$ cat src/rtl/ddr_pkg.sv
// Shared types and default timing for the DDR4 command sequencer.
package ddr_pkg;

  typedef enum logic [2:0] {
    NOP = 3'd0,
    ACT = 3'd1,
    RD  = 3'd2,
    WR  = 3'd3,
    PRE = 3'd4,
    REF = 3'd5
  } cmd_e;

  typedef enum logic [1:0] {
    S_INIT,
    S_IDLE,
    S_WAIT
  } state_e;

  localparam int NUM_BG    = 4;
  localparam int NUM_BA    = 4;
  localparam int NUM_BANKS = NUM_BG * NUM_BA;

  localparam int ROW_W_DEF  = 14;
  localparam int COL_W_DEF  = 10;
  localparam int T_INIT_DEF = 16;
  localparam int T_RCD_DEF  = 4;
  localparam int T_RAS_DEF  = 10;
  localparam int T_RP_DEF   = 4;
  localparam int T_CCD_DEF  = 4;
  localparam int T_RFC_DEF  = 26;

  // A17..A0 as a vector; bits 16:14 double as RAS_n/CAS_n/WE_n, so deselect is 1s there.
  localparam logic [17:0] ADDR_DES = 18'h1_C000;

  // Counters are loaded on the edge that puts a command on the pins, so a
  // constraint of t cycles needs t-1 to reach zero by the deciding cycle.
  function automatic logic [7:0] tc_load(input int t);
    return 8'(t - 1);
  endfunction

endpackage

$ cat src/rtl/ddr_bank_timer.sv
// Per-bank open flag and tRCD/tRAS/tRP down-counters.
module ddr_bank_timer
  import ddr_pkg::*;
#(
  parameter int T_RCD = T_RCD_DEF,
  parameter int T_RAS = T_RAS_DEF,
  parameter int T_RP  = T_RP_DEF
) (
  input  logic clk_sys,
  input  logic rst,
  input  logic do_act,
  input  logic do_close,
  output logic bank_open,
  output logic can_act,
  output logic can_rdwr,
  output logic can_pre
);

  logic [7:0] rcd_cnt, ras_cnt, rp_cnt;

  always_ff @(posedge clk_sys or posedge rst) begin
    if (rst) begin
      bank_open <= 1'b0;
      rcd_cnt   <= '0;
      ras_cnt   <= '0;
      rp_cnt    <= '0;
    end else begin
      if (do_act) begin
        bank_open <= 1'b1;
        rcd_cnt   <= tc_load(T_RCD);
        ras_cnt   <= tc_load(T_RAS);
      end else begin
        if (do_close) bank_open <= 1'b0;
        if (rcd_cnt != 8'd0) rcd_cnt <= rcd_cnt - 8'd1;
        if (ras_cnt != 8'd0) ras_cnt <= ras_cnt - 8'd1;
      end
      if (do_close) rp_cnt <= tc_load(T_RP);
      else if (rp_cnt != 8'd0) rp_cnt <= rp_cnt - 8'd1;
    end
  end

  assign can_act  = !bank_open && (rp_cnt == 8'd0);
  assign can_rdwr = bank_open && (rcd_cnt == 8'd0);
  assign can_pre  = !bank_open || (ras_cnt == 8'd0);

endmodule

$ cat src/rtl/ddr_cmd_sequencer.sv
// Single-request DDR4 command sequencer: holds one request, waits on timers, drives pins.
//  state  | meaning
//  S_INIT | CKE low, power-up count running
//  S_IDLE | holding register empty, ready for a request
//  S_WAIT | request held until its timers allow issue (or it is found illegal)
module ddr_cmd_sequencer
  import ddr_pkg::*;
#(
  parameter int ROW_W  = ROW_W_DEF,
  parameter int COL_W  = COL_W_DEF,
  parameter int T_INIT = T_INIT_DEF,
  parameter int T_RCD  = T_RCD_DEF,
  parameter int T_RAS  = T_RAS_DEF,
  parameter int T_RP   = T_RP_DEF,
  parameter int T_CCD  = T_CCD_DEF,
  parameter int T_RFC  = T_RFC_DEF
) (
  input  logic             CK_t,
  input  logic             reset,
  input  logic             req_valid,
  output logic             req_ready,
  input  logic [2:0]       req_cmd,
  input  logic [1:0]       req_bg,
  input  logic [1:0]       req_ba,
  input  logic [ROW_W-1:0] req_row,
  input  logic [COL_W-1:0] req_col,
  input  logic             req_ap,
  input  logic             req_bc,
  output logic             init_done,
  output logic             cmd_err,
  output logic             CKE,
  output logic             cs_n,
  output logic             act_n,
  output logic             RAS_n_A16,
  output logic             CAS_n_A15,
  output logic             WE_n_A14,
  output logic [1:0]       bg_addr,
  output logic [1:0]       ba_addr,
  output logic             A17,
  output logic             A13,
  output logic             A12_BC_n,
  output logic             A11,
  output logic             A10_AP,
  output logic [9:0]       A9_A0
);

  state_e state_q, state_d;
  logic [7:0] init_cnt, ccd_cnt, rfc_cnt;

  cmd_e             h_cmd;
  logic [1:0]       h_bg, h_ba;
  logic [ROW_W-1:0] h_row;
  logic [COL_W-1:0] h_col;
  logic             h_ap, h_bc;

  logic [NUM_BANKS-1:0] bank_open, can_act, can_rdwr, can_pre, do_act, do_close;
  logic [3:0]  sel;
  logic        go, err, load;
  logic        cs_d, act_d;
  logic [1:0]  bg_d, ba_d;
  logic [17:0] addr_d, addr_q;

  assign sel = {h_bg, h_ba};

  for (genvar i = 0; i < NUM_BANKS; i++) begin : g_bank
    ddr_bank_timer #(.T_RCD(T_RCD), .T_RAS(T_RAS), .T_RP(T_RP)) u_bank (
      .clk_sys  (CK_t),
      .rst      (reset),
      .do_act   (do_act[i]),
      .do_close (do_close[i]),
      .bank_open(bank_open[i]),
      .can_act  (can_act[i]),
      .can_rdwr (can_rdwr[i]),
      .can_pre  (can_pre[i])
    );
  end

  always_comb begin
    state_d   = state_q;
    req_ready = 1'b0;
    go        = 1'b0;
    err       = 1'b0;
    load      = 1'b0;
    do_act    = '0;
    do_close  = '0;
    cs_d      = 1'b1;
    act_d     = 1'b1;
    bg_d      = 2'd0;
    ba_d      = 2'd0;
    addr_d    = ADDR_DES;

    // Legality is judged only once the global timers would let the command out.
    if (state_q == S_WAIT && rfc_cnt == 8'd0) begin
      case (h_cmd)
        ACT:     if (bank_open[sel]) err = 1'b1; else go = can_act[sel];
        RD, WR:  if (ccd_cnt == 8'd0) begin
                   if (!bank_open[sel]) err = 1'b1; else go = can_rdwr[sel];
                 end
        PRE:     go = h_ap ? &can_pre : can_pre[sel];
        REF:     if (|bank_open) err = 1'b1; else go = 1'b1;
        default: go = 1'b1;
      endcase
    end

    if (go) begin
      cs_d = 1'b0;
      case (h_cmd)
        ACT: begin
          act_d       = 1'b0;
          bg_d        = h_bg;
          ba_d        = h_ba;
          addr_d      = 18'(h_row);
          do_act[sel] = 1'b1;
        end
        RD, WR: begin
          bg_d          = h_bg;
          ba_d          = h_ba;
          addr_d        = 18'(h_col);
          addr_d[16:14] = {1'b1, 1'b0, h_cmd == RD};
          addr_d[12]    = ~h_bc;
          addr_d[10]    = h_ap;
          do_close[sel] = h_ap;
        end
        PRE: begin
          addr_d        = '0;
          addr_d[16:14] = 3'b010;
          addr_d[10]    = h_ap;
          if (h_ap) begin
            do_close = '1;
          end else begin
            bg_d          = h_bg;
            ba_d          = h_ba;
            do_close[sel] = 1'b1;
          end
        end
        REF: begin
          addr_d        = '0;
          addr_d[16:14] = 3'b001;
        end
        default: cs_d = 1'b1;
      endcase
    end

    case (state_q)
      S_INIT: if (init_cnt == 8'd0) state_d = S_IDLE;
      S_IDLE: req_ready = 1'b1;
      S_WAIT: begin
        req_ready = go | err;
        if (go | err) state_d = S_IDLE;
      end
      default: state_d = S_INIT;
    endcase

    // NOP is accepted but never held.
    if (req_valid && req_ready && (cmd_e'(req_cmd) inside {ACT, RD, WR, PRE, REF})) begin
      load    = 1'b1;
      state_d = S_WAIT;
    end
  end

  always_ff @(posedge CK_t or posedge reset) begin
    if (reset) begin
      state_q   <= S_INIT;
      init_cnt  <= tc_load(T_INIT);
      ccd_cnt   <= '0;
      rfc_cnt   <= '0;
      CKE       <= 1'b0;
      init_done <= 1'b0;
      cmd_err   <= 1'b0;
      cs_n      <= 1'b1;
      act_n     <= 1'b1;
      bg_addr   <= '0;
      ba_addr   <= '0;
      addr_q    <= ADDR_DES;
      h_cmd     <= NOP;
      h_bg      <= '0;
      h_ba      <= '0;
      h_row     <= '0;
      h_col     <= '0;
      h_ap      <= 1'b0;
      h_bc      <= 1'b0;
    end else begin
      state_q <= state_d;
      if (state_q == S_INIT) begin
        if (init_cnt != 8'd0) begin
          init_cnt <= init_cnt - 8'd1;
        end else begin
          CKE       <= 1'b1;
          init_done <= 1'b1;
        end
      end
      if (go && (h_cmd == RD || h_cmd == WR)) ccd_cnt <= tc_load(T_CCD);
      else if (ccd_cnt != 8'd0) ccd_cnt <= ccd_cnt - 8'd1;
      if (go && h_cmd == REF) rfc_cnt <= tc_load(T_RFC);
      else if (rfc_cnt != 8'd0) rfc_cnt <= rfc_cnt - 8'd1;
      cmd_err <= err;
      cs_n    <= cs_d;
      act_n   <= act_d;
      bg_addr <= bg_d;
      ba_addr <= ba_d;
      addr_q  <= addr_d;
      if (load) begin
        h_cmd <= cmd_e'(req_cmd);
        h_bg  <= req_bg;
        h_ba  <= req_ba;
        h_row <= req_row;
        h_col <= req_col;
        h_ap  <= req_ap;
        h_bc  <= req_bc;
      end
    end
  end

  assign {A17, RAS_n_A16, CAS_n_A15, WE_n_A14, A13, A12_BC_n, A11, A10_AP} = addr_q[17:10];
  assign A9_A0 = addr_q[9:0];

endmodule

$ cat config.mk
export PLATFORM = asap7
export DESIGN_NAME = ddr_cmd_sequencer
export DESIGN_NICKNAME = d
export VERILOG_FILES = /design/src/rtl/ddr_pkg.sv /design/src/rtl/ddr_bank_timer.sv /design/src/rtl/ddr_cmd_sequencer.sv
export SDC_FILE = /design/constraint.sdc
export NUM_CORES = 1
export LEC_CHECK = 0
export BUFFER_PORTS_ARGS = -buffer_cell BUFx4_ASAP7_75t_R
export CAP_MARGIN = 5
export CORE_AREA = 1 1 25.5 25.7
export CORNER = BC
export DETAILED_ROUTE_END_ITERATION = 12
export DIE_AREA = 0 0 26.5 26.7
export GPL_ROUTABILITY_DRIVEN = 0
export GPL_TIMING_DRIVEN = 0
export MAX_ROUTING_LAYER = M5
export PLACE_DENSITY = 0.79
export SYNTH_ARGS = -nofsm -noshare
export SYNTH_HDL_FRONTEND = slang
export SYNTH_SLANG_ARGS = --single-unit
$ cat constraint.sdc
# times in ps, capacitances in fF
create_clock -name CK_t -period 1580 [get_ports CK_t]
set_clock_uncertainty 10 [all_clocks]
set_input_delay 158 -clock CK_t [delete_from_list [all_inputs] [get_ports CK_t]]
set_output_delay 158 -clock CK_t [all_outputs]
set_load 10 [all_outputs]
==> results of run 1 <==
==> worst paths after layout <==
check,end,from,cells past startpoint
worst max register to register,g_bank[1].u_bank.rp_cnt[2],h_ba[0],11
min in group asynchronous,g_bank[14].u_bank.rp_cnt[6],reset,2
worst min register to register,g_bank[9].u_bank.ras_cnt[7],g_bank[9].u_bank.ras_cnt[7],1
max in group asynchronous,g_bank[15].u_bank.rcd_cnt[6],reset,5
worst max-delay path,req_ready,h_ba[0],11
worst min-delay path,g_bank[9].u_bank.ras_cnt[7],g_bank[9].u_bank.ras_cnt[7],1
==> cell families after synthesis <==
| kind of cell | after synthesis |
|---|---|
| AOI/OAI and AO/OA | 484 |
| xor gates and xnor gates | 149 |
| buffers and inverters | 241 |
| DFF | 484 |
| other | 2 |
| and+or+nand+nor | 876 |
==> per-layer routing <==
layer,share of wire [%],vias to the layer above,wire length [um]
M7,0,-,0
M2,33,13120,2227
M3,53,1441,3540
M5,2.8,0,189
M4,11,161,726
M1,-,8350,-
M6,0,0,0
==> critical path: cells and delay by family (launching register included) <==
kind	cells	cell delay [ps]
DFF	1	60
AOI/OAI and AO/OA	4	114
buffers and inverters	4	97
and+or+nand+nor	3	79
==> flip-flops by register name, indices dropped and copies added (netlist names), 10 cells and up <==
signal / cells
addr_q: 17
g_bank.u_bank.bank_open: 16
g_bank.u_bank.ras_cnt: 128
g_bank.u_bank.rcd_cnt: 128
g_bank.u_bank.rp_cnt: 128
h_col: 10
h_row: 14
==> where the power goes <==
| group | switching [uW] | total (uW) | internal (uW) | leakage [uW] |
|---|---|---|---|---|
| Clock | 159 | 332 | 173 | 0.00993 |
| Sequential | 185 | 830 | 645 | 0.0543 |
| Combinational | 351 | 860 | 508 | 0.145 |
| Total | 696 | 2020 | 1330 | 0.209 |
==> synth_stat cells, drive strengths merged <==
cell       number  area share, %
AND4           88            2.5
OA33            1          0.041
AO31            1          0.066
OA211          66            2.2
AND5           41            1.5
AO33            7           0.29
AO221           3           0.13
OR4             6           0.17
NAND3          18           0.81
NOR3            8           0.36
AOI21          95            3.1
XOR2           44            2.0
OR3            31           0.77
AO22            1          0.037
TIEHI           1          0.012
AOI211         14           0.69
OA21          144            4.1
INV           180            2.3
BUF            61            1.5
AND3          201            5.0
NOR2          107            2.6
DFFASRHQN     484             52
OAI21           7           0.23
AO32            5           0.16
AO21          128            3.2
OR5             1          0.033
TIELO           1          0.012
XNOR2         105            4.7
AND2          189            4.7
OR2            50            1.2
OAI22          10           0.41
NAND2         136            3.5
AO222           2          0.099
==> final cells by class <==
cell class,instances,area (um2)
fill,2914,200.2
sequential,484,183.5
multi-input combinational,1509,158.5
tie,485,21.21
clock buffer,38,9.623
timing repair buffer,70,8.894
inverter,180,8.034
tap,182,5.307
buffer,61,5.190
clock inverter,7,0.6707
==> metrics by stage <==
| step | total power [uW] | worst slack, ps | hold slack, ps | instance area [um2] | util (%) |
|---|---|---|---|---|---|
| 2_1_floorplan | 1617 | 156.8 | 26.90 | 376.3 | - |
| 3_3_place_gp | 1689 | -198.4 | 28.18 | 388.0 | 64.55 |
| 3_5_place_dp | 1690 | 1063 | 28.84 | 390.6 | 64.98 |
| 4_1_cts | 2021 | 982.6 | 28.92 | 400.9 | 66.70 |
| 5_1_grt | 2079 | 973.0 | 30.00 | 400.9 | 66.70 |
| 6_report | 2022 | 979.9 | 29.37 | 400.9 | 66.70 |
==> results.md, run 1 <==
- Antenna-violating nets left: 0
- Resized cells post-CTS: 0
- Initial DRC Count: just under 700
- # hold bufs at CTS: 0
- Status: completed
- Setup TNS Final: 0 ps
- Most Used Layer, Global Route: M2
- I/O Buffers: slightly above 60
- Nets: 2852
- CP max stage delay: between 50 and 60 ps
- Flops & latches, synth: 484
- PwrDens: a little over 5000 nW/um2
- RSZ-0062 raised after global routing: no
- Post-CTS Setup Bufs: 0
- CP arrival: 432 ps
- Max Cap Viol: 0
- M4 Track Usage GR: 2.045%
- Compound-cell area share of the yosys netlist: about 15%
- Drt wl/cell: 2.216 um
- Root buffer cell: BUFx8
- # IOs: between 60 and 70
- Worst path most repeated cell: BUFx2
- Simple logic cell fraction of the synthesized area: ~23%
- Fmax: roughly 1700 MHz
- Final setup violation count: 0
- Largest family of logic cells by synthesized area: simple AND/OR/NAND/NOR gates
- Syn. warnings: 1
- Via/cell ratio: between 7 and 8
- M2 Use GR: a little over a quarter
- CTS max path bufs: 3
- Core ar.: approximately 600 um2
- Vias in the first global route: ~21000
- Crit path kind: flop to primary output
- Die ar.: ~710 um2
- Slack of the worst reg-to-reg path: roughly 1200 ps
- Post-synthesis sequential area ratio: between 50% and 60%
- Starting Density: around three fifths
- Post-DP HPWL: 4.917 mm
- Worst-Skew Late Latency: ~79 ps
- Worst path slowest cell: DFFASRHQNx1
- CP endpoint kind: primary output
- Drt drc: 0
- Avg Synthesized Cell Area: about 0.16 um2
- CTS tree: done
- Synth cell types: 47
- Adder-cell share of the synthesized area: 0%
- Max VDD drop: approximately 1700 uV
- Max-slew violations: 0
- Worst path cell trace: AND2x2 -> BUFx2 -> AO33x2 -> OA211x2 -> OR4x1 -> AO221x2 -> OA21x2 -> BUFx3 -> BUFx2 -> OR2x2 -> BUFx4
- Setup crit start kind: flop
- Die H: roughly 27 um
- CP Max Fanout: 10
- Commonest non-fill, non-tap cells in the layout: DFFASRHQNx1 (484), TIEHIx1 (484), AND3x1 (201), AND2x2 (188), INVx1 (175)
- Non-Filler Instances: around 3000
- Global-route wire length before repair: between 10 and 15 mm
- Xor/xnor share of the synthesized area: just under 7%
- Share of layout cells above drive strength 1: between 20% and 30%
- H-tree depth: 1
- Sink Count: 484
- Reg clk slew, reported paths: between 10 and 15 ps
- Layout area overhead: 12.85%
- DIE WIDTH: 26.50 um
- Pin slew with the least headroom to its limit: approximately 160 ps
- CP required: around 1400 ps
- Num CTS Buffers: 25
- Maximum number of pins on one net before global-route repair: slightly above 60
- Detailed Route WL: 6.684 mm
- Max-slew headroom: about half
- Tmin final: between 600 and 700 ps
- Tcrit/Tclk final: between 30% and 40%
- Drt pass-1 iters: 5
- HP Class: flop to flop
- Row count: ~90
- Inst Count DP: 2971
- Leak pwr: between 0.2 and 0.25 uW
- Fin. Hold Viols: 0
- Synthesized cell area: between 300 and 400 um2
- Gr ovfl total: 0
- Total GRT Usage: ~15%
- Cells after Synth: between 2000 and 2500
- DR vias: 23070
- Antenna cells: 0
- M3 usage: between 20% and 30%
Power figures use the tool's default switching activity.
==> run 2, diff against run 1 <==
clock period = 601 ps   (was 1580 ps; I/O delays follow)
==> results.md, run 2 (same netlist as run 1, synthesis figures left out) <==
- Worst-Skew Late Latency: 78 ps (about the same)
- Root buffer cell: BUFx8
- Worst path cell trace: AND2x2 -> BUFx2 -> AO33x2 -> OA211x2 -> OR4x1 -> AO221x2 -> OA21x2 -> BUFx3 -> BUFx2 -> OR2x2 -> BUFx4
- Max-slew violations: 0 (unchanged)
- CP Max Fanout: 10 (unchanged)
- Regs by FF count: g_bank.u_bank.ras_cnt: 128 flops, g_bank.u_bank.rcd_cnt: 128 flops, g_bank.u_bank.rp_cnt: 128 flops
- Via/cell ratio: 7.644 (about the same)
- Drt wl/cell: 2.208 um (-0.39%)
- Antenna cells: 0 (unchanged)
- Sink Count: 484 (unchanged)
- CP max stage delay: 61 ps (about the same)
- DP Worst Slack: 181.8 ps (-881.4 ps)
- CP required: 531 ps (-881 ps)
- Initial DRC Count: 717 (+3.2%)
- Drt drc: 0 (unchanged)
- Area after DPL: 389.8 um2 (-0.21%)
- I/O Buffers: 62 (unchanged)
- PwrDens: 13260 nW/um2 (+160%)
- Post-DP HPWL: 4.929 mm (+0.25%)
- Vias in the first global route: 21120 (-0.93%)
- Utilization after layout: 66.80% (+0.10 points)
- Commonest non-fill, non-tap cells in the layout: DFFASRHQNx1 (484), TIEHIx1 (484), AND3x1 (201), AND2x2 (188), INVx1 (175)
- Worst r2r path cells: 12 (+1)
- Nets: 2860 (+0.28%)
- Die ar.: 707.6 um2 (unchanged)
- Share of layout cells above drive strength 1: 28.70% (+0.23 points)
- Hold Slack: 3.486 ps (-25.88 ps)
- Drt pass-1 iters: 4 (-1)
- Layout area overhead: 13.03%
- Max Cap Viol: 0 (unchanged)
- HP Class: primary input to flop
- # IOs: 64 (unchanged)
- Tcrit/Tclk final: 83.79%
- Starting Density: 59.10% (unchanged)
- Setup crit start kind: flop
- Reg clk slew, reported paths: 17 ps (+3 ps)
- Gr ovfl total: 0 (unchanged)
- Total GRT Usage: 14.66% (about the same)
- Detailed Route WL: 6.678 mm (about the same)
- DIE WIDTH: 26.50 um (unchanged)
- Maximum number of pins on one net before global-route repair: 136 (+120%)
- CP arrival: 434 ps (about the same)
- Final worst slack: 97.40 ps (-882.5 ps)
- Pin slew with the least headroom to its limit: 310.4 ps (+152.7 ps)
- Max-slew headroom: 3.003% (-48 points)
- Row count: 91 (unchanged)
- Status: completed
- Fmax: ~2000 MHz
- CTS tree: done
- Design Area, Final: 401.5 um2 (+0.16%)
- Leak pwr: 0.2098 uW (+0.18%)
- Core ar.: 601.0 um2 (unchanged)
- Tmin final: between 500 and 600 ps
- CP endpoint kind: primary output
- Worst hold path depth: 4 (+3)
- RSZ-0062 raised after global routing: no
- Num CTS Buffers: 25 (unchanged)
- Fin. Hold Viols: 0 (unchanged)
- CTS max path bufs: 3 (unchanged)
- DR vias: 23120 (+0.23%)
- Max VDD drop: 4037 uV (+130%)
- Die H: 26.70 um (unchanged)
- Worst path most repeated cell: BUFx2
- Final setup violation count: 0 (unchanged)
- H-tree depth: 1 (unchanged)
- Antenna-violating nets left: 0 (unchanged)
- Crit path kind: flop to primary output
- Worst path slowest cell: DFFASRHQNx1
- Global-route wire length before repair: 10.59 mm (-0.42%)
[run 2: cell count changes in the layout (fill, tap and decap cells not counted)]
| cell | previous run | this run |
|---|---|---|
| INVx11 | 0 | 1 |
| BUFx24 | 0 | 3 |
| BUFx8 | 9 | 7 |
| INVx3 | 4 | 3 |
| BUFx12 | 3 | 4 |
| INVx4 | 2 | 5 |
| BUFx2 | 44 | 53 |
| BUFx16f | 30 | 25 |
[run 2: path summary, 6_finish.rpt]
kind / to / slack, ps / start
min in group asynchronous: g_bank[15].u_bank.rcd_cnt[0] / 11 / reset
min reg2reg: h_bc / 29 / h_bc
max: req_ready / 97 / h_ba[0]
max in group asynchronous: g_bank[4].u_bank.rcd_cnt[5] / 361 / reset
max reg2reg: g_bank[0].u_bank.rcd_cnt[3] / 201 / h_ba[0]
min: h_col[7] / 3 / req_col[7]
[run 2: power breakdown]
part,internal [uW],total [uW],switching (uW)
combinational,1340,2260,926
sequential,1700,2180,486
clock,452,878,426
total,3490,5320,1840
[run 2: what timing repair did]
action	4_1_cts	5_1_grt
gates resized for setup	0	0
setup buffers	0	0
hold buffers	2	8
endpoints found under the hold margin	44	8
[run 2: final cells by class]
| class | count | area (um2) |
|---|---|---|
| Fill cell | 2792 | 199.5 |
| Sequential cell | 484 | 183.5 |
| Multi-Input combinational cell | 1509 | 158.5 |
| Tie cell | 485 | 21.21 |
| Clock buffer | 36 | 9.433 |
| Timing Repair Buffer | 78 | 9.331 |
| Inverter | 180 | 8.150 |
| Tap cell | 182 | 5.307 |
| Buffer | 61 | 5.190 |
| Clock inverter | 10 | 0.9331 |
[run 2: per-stage QoR]
stage	TNS (ps)	cells	power [uW]
after floorplan	0	2719	4220
after global placement	-443.1	2963	4400
after detailed placement	0	2967	4440
after CTS	0	3015	5314
after global routing	0	3025	5473
final	0	3025	5324
[run 2: critical path: cells and delay by family (launching register included)]
kind                   cells  cell delay (ps)
AO/OA/AOI/OAI              4              112
buffers and inverters      4               97
AND/OR/NAND/NOR            3               79
flip-flops                 1               61
[run 2: per-layer routing]
| metal | vias to the layer above | routed length, um | GRT usage [%] |
|---|---|---|---|
| M4 | 133 | 694 | 1.838 |
| M1 | 8367 | - | - |
| M5 | 0 | 129 | 1.561 |
| M6 | 0 | 0 | - |
| M3 | 1459 | 3548 | 24.71 |
| M2 | 13160 | 2305 | 26.67 |
| M7 | - | 0 | - |
==> run 3, diff against run 2 <==
CORE_AREA = 1 1 26.1 26.3   (was 1 1 25.5 25.7)
DIE_AREA = 0 0 27.1 27.3   (was 0 0 26.5 26.7)
PLACE_DENSITY = 0.78   (was 0.79)
clock period = 410 ps   (was 601 ps; I/O delays follow)
==> results.md, run 3 (same netlist as run 1, synthesis figures left out) <==
- Status: completed
- Die H: 27.30 um (+2.2%)
- Combinational group share of total power: 42.6% (about the same)
- Worst r2r path cells: 15 (+3)
- CP Max Fanout: 10 (unchanged)
- Crit path to: req_ready
- Max Cap Viol: 0 (unchanged)
- Power Internal: 5229 uW (+50%)
- Pin slew with the least headroom to its limit: 311.4 ps (+1.031 ps)
- Tcrit/Tclk final: 98.45%
- PwrDens: 19500 nW/um2 (+47%)
- Net switching power: 2723 uW (+48%)
- Crit path launch: h_ba[0]
- Drt wl/cell: 2.193 um (-0.64%)
- Crit path kind: flop to primary output
- Antenna-violating nets left: 0 (unchanged)
- CP endpoint kind: primary output
- Starting Density: 56.46% (-2.6 points)
- CP arrival: 353 ps (-81 ps)
- Antenna cells: 0 (unchanged)
- CP max stage delay: 54 ps (-7 ps)
- Leak pwr: 0.2143 uW (+2.1%)
- Max-slew violations: 0 (unchanged)
- Slack of the worst reg-to-reg path: 23 ps (-178 ps)
- Inst Count DP: 2971 (+0.13%)
- Maximum number of pins on one net before global-route repair: 116 (-15%)
- FF-to-FF Start: h_ba[0]
- Max-slew headroom: 2.681% (-0.32 points)
- Tmin final: 403.6 ps
- Layout area overhead: 14.81%
- Sink Count: 484 (unchanged)
- H-tree depth: 1 (unchanged)
- Fillcell total: 2930 (+4.9%)
- CTS tree: done
- Worst path cell trace: AND2x4 -> BUFx3 -> BUFx2 -> AO222x2 -> AO21x1 -> AND2x2 -> OA211x2 -> OA21x2 -> OR2x2 -> BUFx6f
- Global-route wire length before repair: 10.93 mm (+3.2%)
- CTS max path bufs: 3 (unchanged)
- Area of the multi-input gates: 158.6 um2 (+0.12%)
- Worst-Skew Late Latency: 78 ps (about the same)
- Core ar.: 629.2 um2 (+4.7%)
- Post-DP HPWL: 4.878 mm (-1.0%)
- CP required: 359 ps (-172 ps)
- Setup crit start kind: flop
- Clock Power Share: 17.2% (+0.7 points)
- Nets: 2926 (+2.3%)
- Via/cell ratio: 7.546 (-1.3%)
- Reg area: 183.5 um2 (unchanged)
- Final setup violation count: 0 (unchanged)
- Die ar.: 739.8 um2 (+4.6%)
- Total GRT Usage: 14.34% (-0.32 points)
- Vias in the first global route: 21500 (+1.8%)
- Non-Filler Instances: 3096 (+2.3%)
- Gr ovfl total: 0 (unchanged)
- Reg clk slew, reported paths: 14 ps (-3 ps)
- Setup TNS Final: 0 ps (unchanged)
- Reg2reg end: g_bank[13].u_bank.rcd_cnt[1]
- Num CTS Buffers: 26 (+4.0%)
- Sw Share: 34.24% (-0.28 points)
- Detailed Route WL: 6.791 mm (+1.7%)
- Drt pass-1 iters: 4 (unchanged)
- Initial DRC Count: 594 (-17%)
- DR vias: 23360 (+1.0%)
- Fin. Hold Viols: 0 (unchanged)
- Fmax: around 2500 MHz
- # IOs: 64 (unchanged)
- Drt drc: 0 (unchanged)
- DIE WIDTH: 27.10 um (+2.3%)
- Share of power burned in registers: 40.2% (-0.8 points)
- Share of layout cells above drive strength 1: 30.41% (+1.7 points)
- Root buffer cell: BUFx8
- Commonest non-fill, non-tap cells in the layout: DFFASRHQNx1 (484), TIEHIx1 (484), AND3x1 (201), AND2x2 (185), INVx1 (174)
- Row count: 93 (+2.2%)
- Regs by FF count: g_bank.u_bank.ras_cnt: 128 flops, g_bank.u_bank.rcd_cnt: 128 flops, g_bank.u_bank.rp_cnt: 128 flops
- Worst path slowest cell: DFFASRHQNx1
- HP Class: primary input to flop
- I/O Buffers: 62 (unchanged)
- Max VDD drop: 7931 uV (+96%)
## run 3: changes by cell type in the layout (fill, tap and decap cells not counted), moves of 2 or more
cell,change
BUFx16f,+3
BUFx2,+51
BUFx24,-2
BUFx3,+10
BUFx8,+3
BUFx6f,+4
AND2x4,+3
AND2x2,-3
## run 3: stage by stage
stage          total power [uW]  util [%]  setup slack (ps)  hold slack (ps)  instance area, um2
3_5_place_dp               6517     61.93             9.493            28.82               389.6
4_1_cts                    7924     64.70            0.3871          0.07026               407.0
5_1_grt                    8173     64.82          -0.01929           0.1703               407.8
6_report                   7952     64.82             6.375            3.755               407.8
3_3_place_gp               6456     61.69            -78.90            28.40               388.1
2_1_floorplan              6180         -             35.62            26.90               376.4
## run 3: how the worst min path moves through the flow
stage,endpoint,depth (start not counted),slack [ps],start
after global routing,h_cmd[1],5,0.2,req_cmd[1]
after floorplan,g_bank[9].u_bank.ras_cnt[7],1,27,g_bank[9].u_bank.ras_cnt[7]
final,h_cmd[1],5,4,req_cmd[1]
after detailed placement,h_bc,1,29,h_bc
after CTS,h_cmd[1],5,0.07,req_cmd[1]
after global placement,g_bank[9].u_bank.ras_cnt[7],1,28,g_bank[9].u_bank.ras_cnt[7]
## run 3: metal layers
metal	wire length [um]	up-vias	global-route usage, %
M7	0	-	-
M2	2387	13300	26.56
M6	0	0	-
M4	694	131	1.854
M1	-	8500	-
M3	3581	1430	23.89
M5	127	0	1.319
## run 3: final cells by class
| cell class | instances | area share, % |
|---|---|---|
| Inverter | 180 | 2.009 |
| Tap cell | 186 | 1.330 |
| Clock inverter | 8 | 0.2395 |
| Multi-Input combinational cell | 1509 | 38.90 |
| Timing Repair Buffer | 146 | 3.461 |
| Sequential cell | 484 | 44.99 |
| Tie cell | 485 | 5.202 |
| Buffer | 58 | 1.291 |
| Clock buffer | 40 | 2.581 |
## run 3: critical path: cells and delay by family (launching register included)
kind,cells,cell delay (ps)
AOI/OAI and AO/OA,4,93
buffers and inverters,3,66
DFF,1,54
and+or+nand+nor,3,57
## run 3: repair_timing
action,in CTS,in global routing
resized for setup,10,11
hold buffers,69,0
pin swaps,2,4
setup endpoints to repair,1,1
hold endpoints to repair,117,0
cloned,0,0
setup buffers,9,2
## run 3: power by group through the flow
stage | Combinational [uW] | Sequential, uW | Clock (uW)
floorplan | 3030 | 3160 | 0
global placement | 3220 | 3230 | 0
detailed placement | 3290 | 3230 | 0
CTS | 3350 | 3190 | 1380
global route | 3510 | 3240 | 1420
finish | 3390 | 3200 | 1370
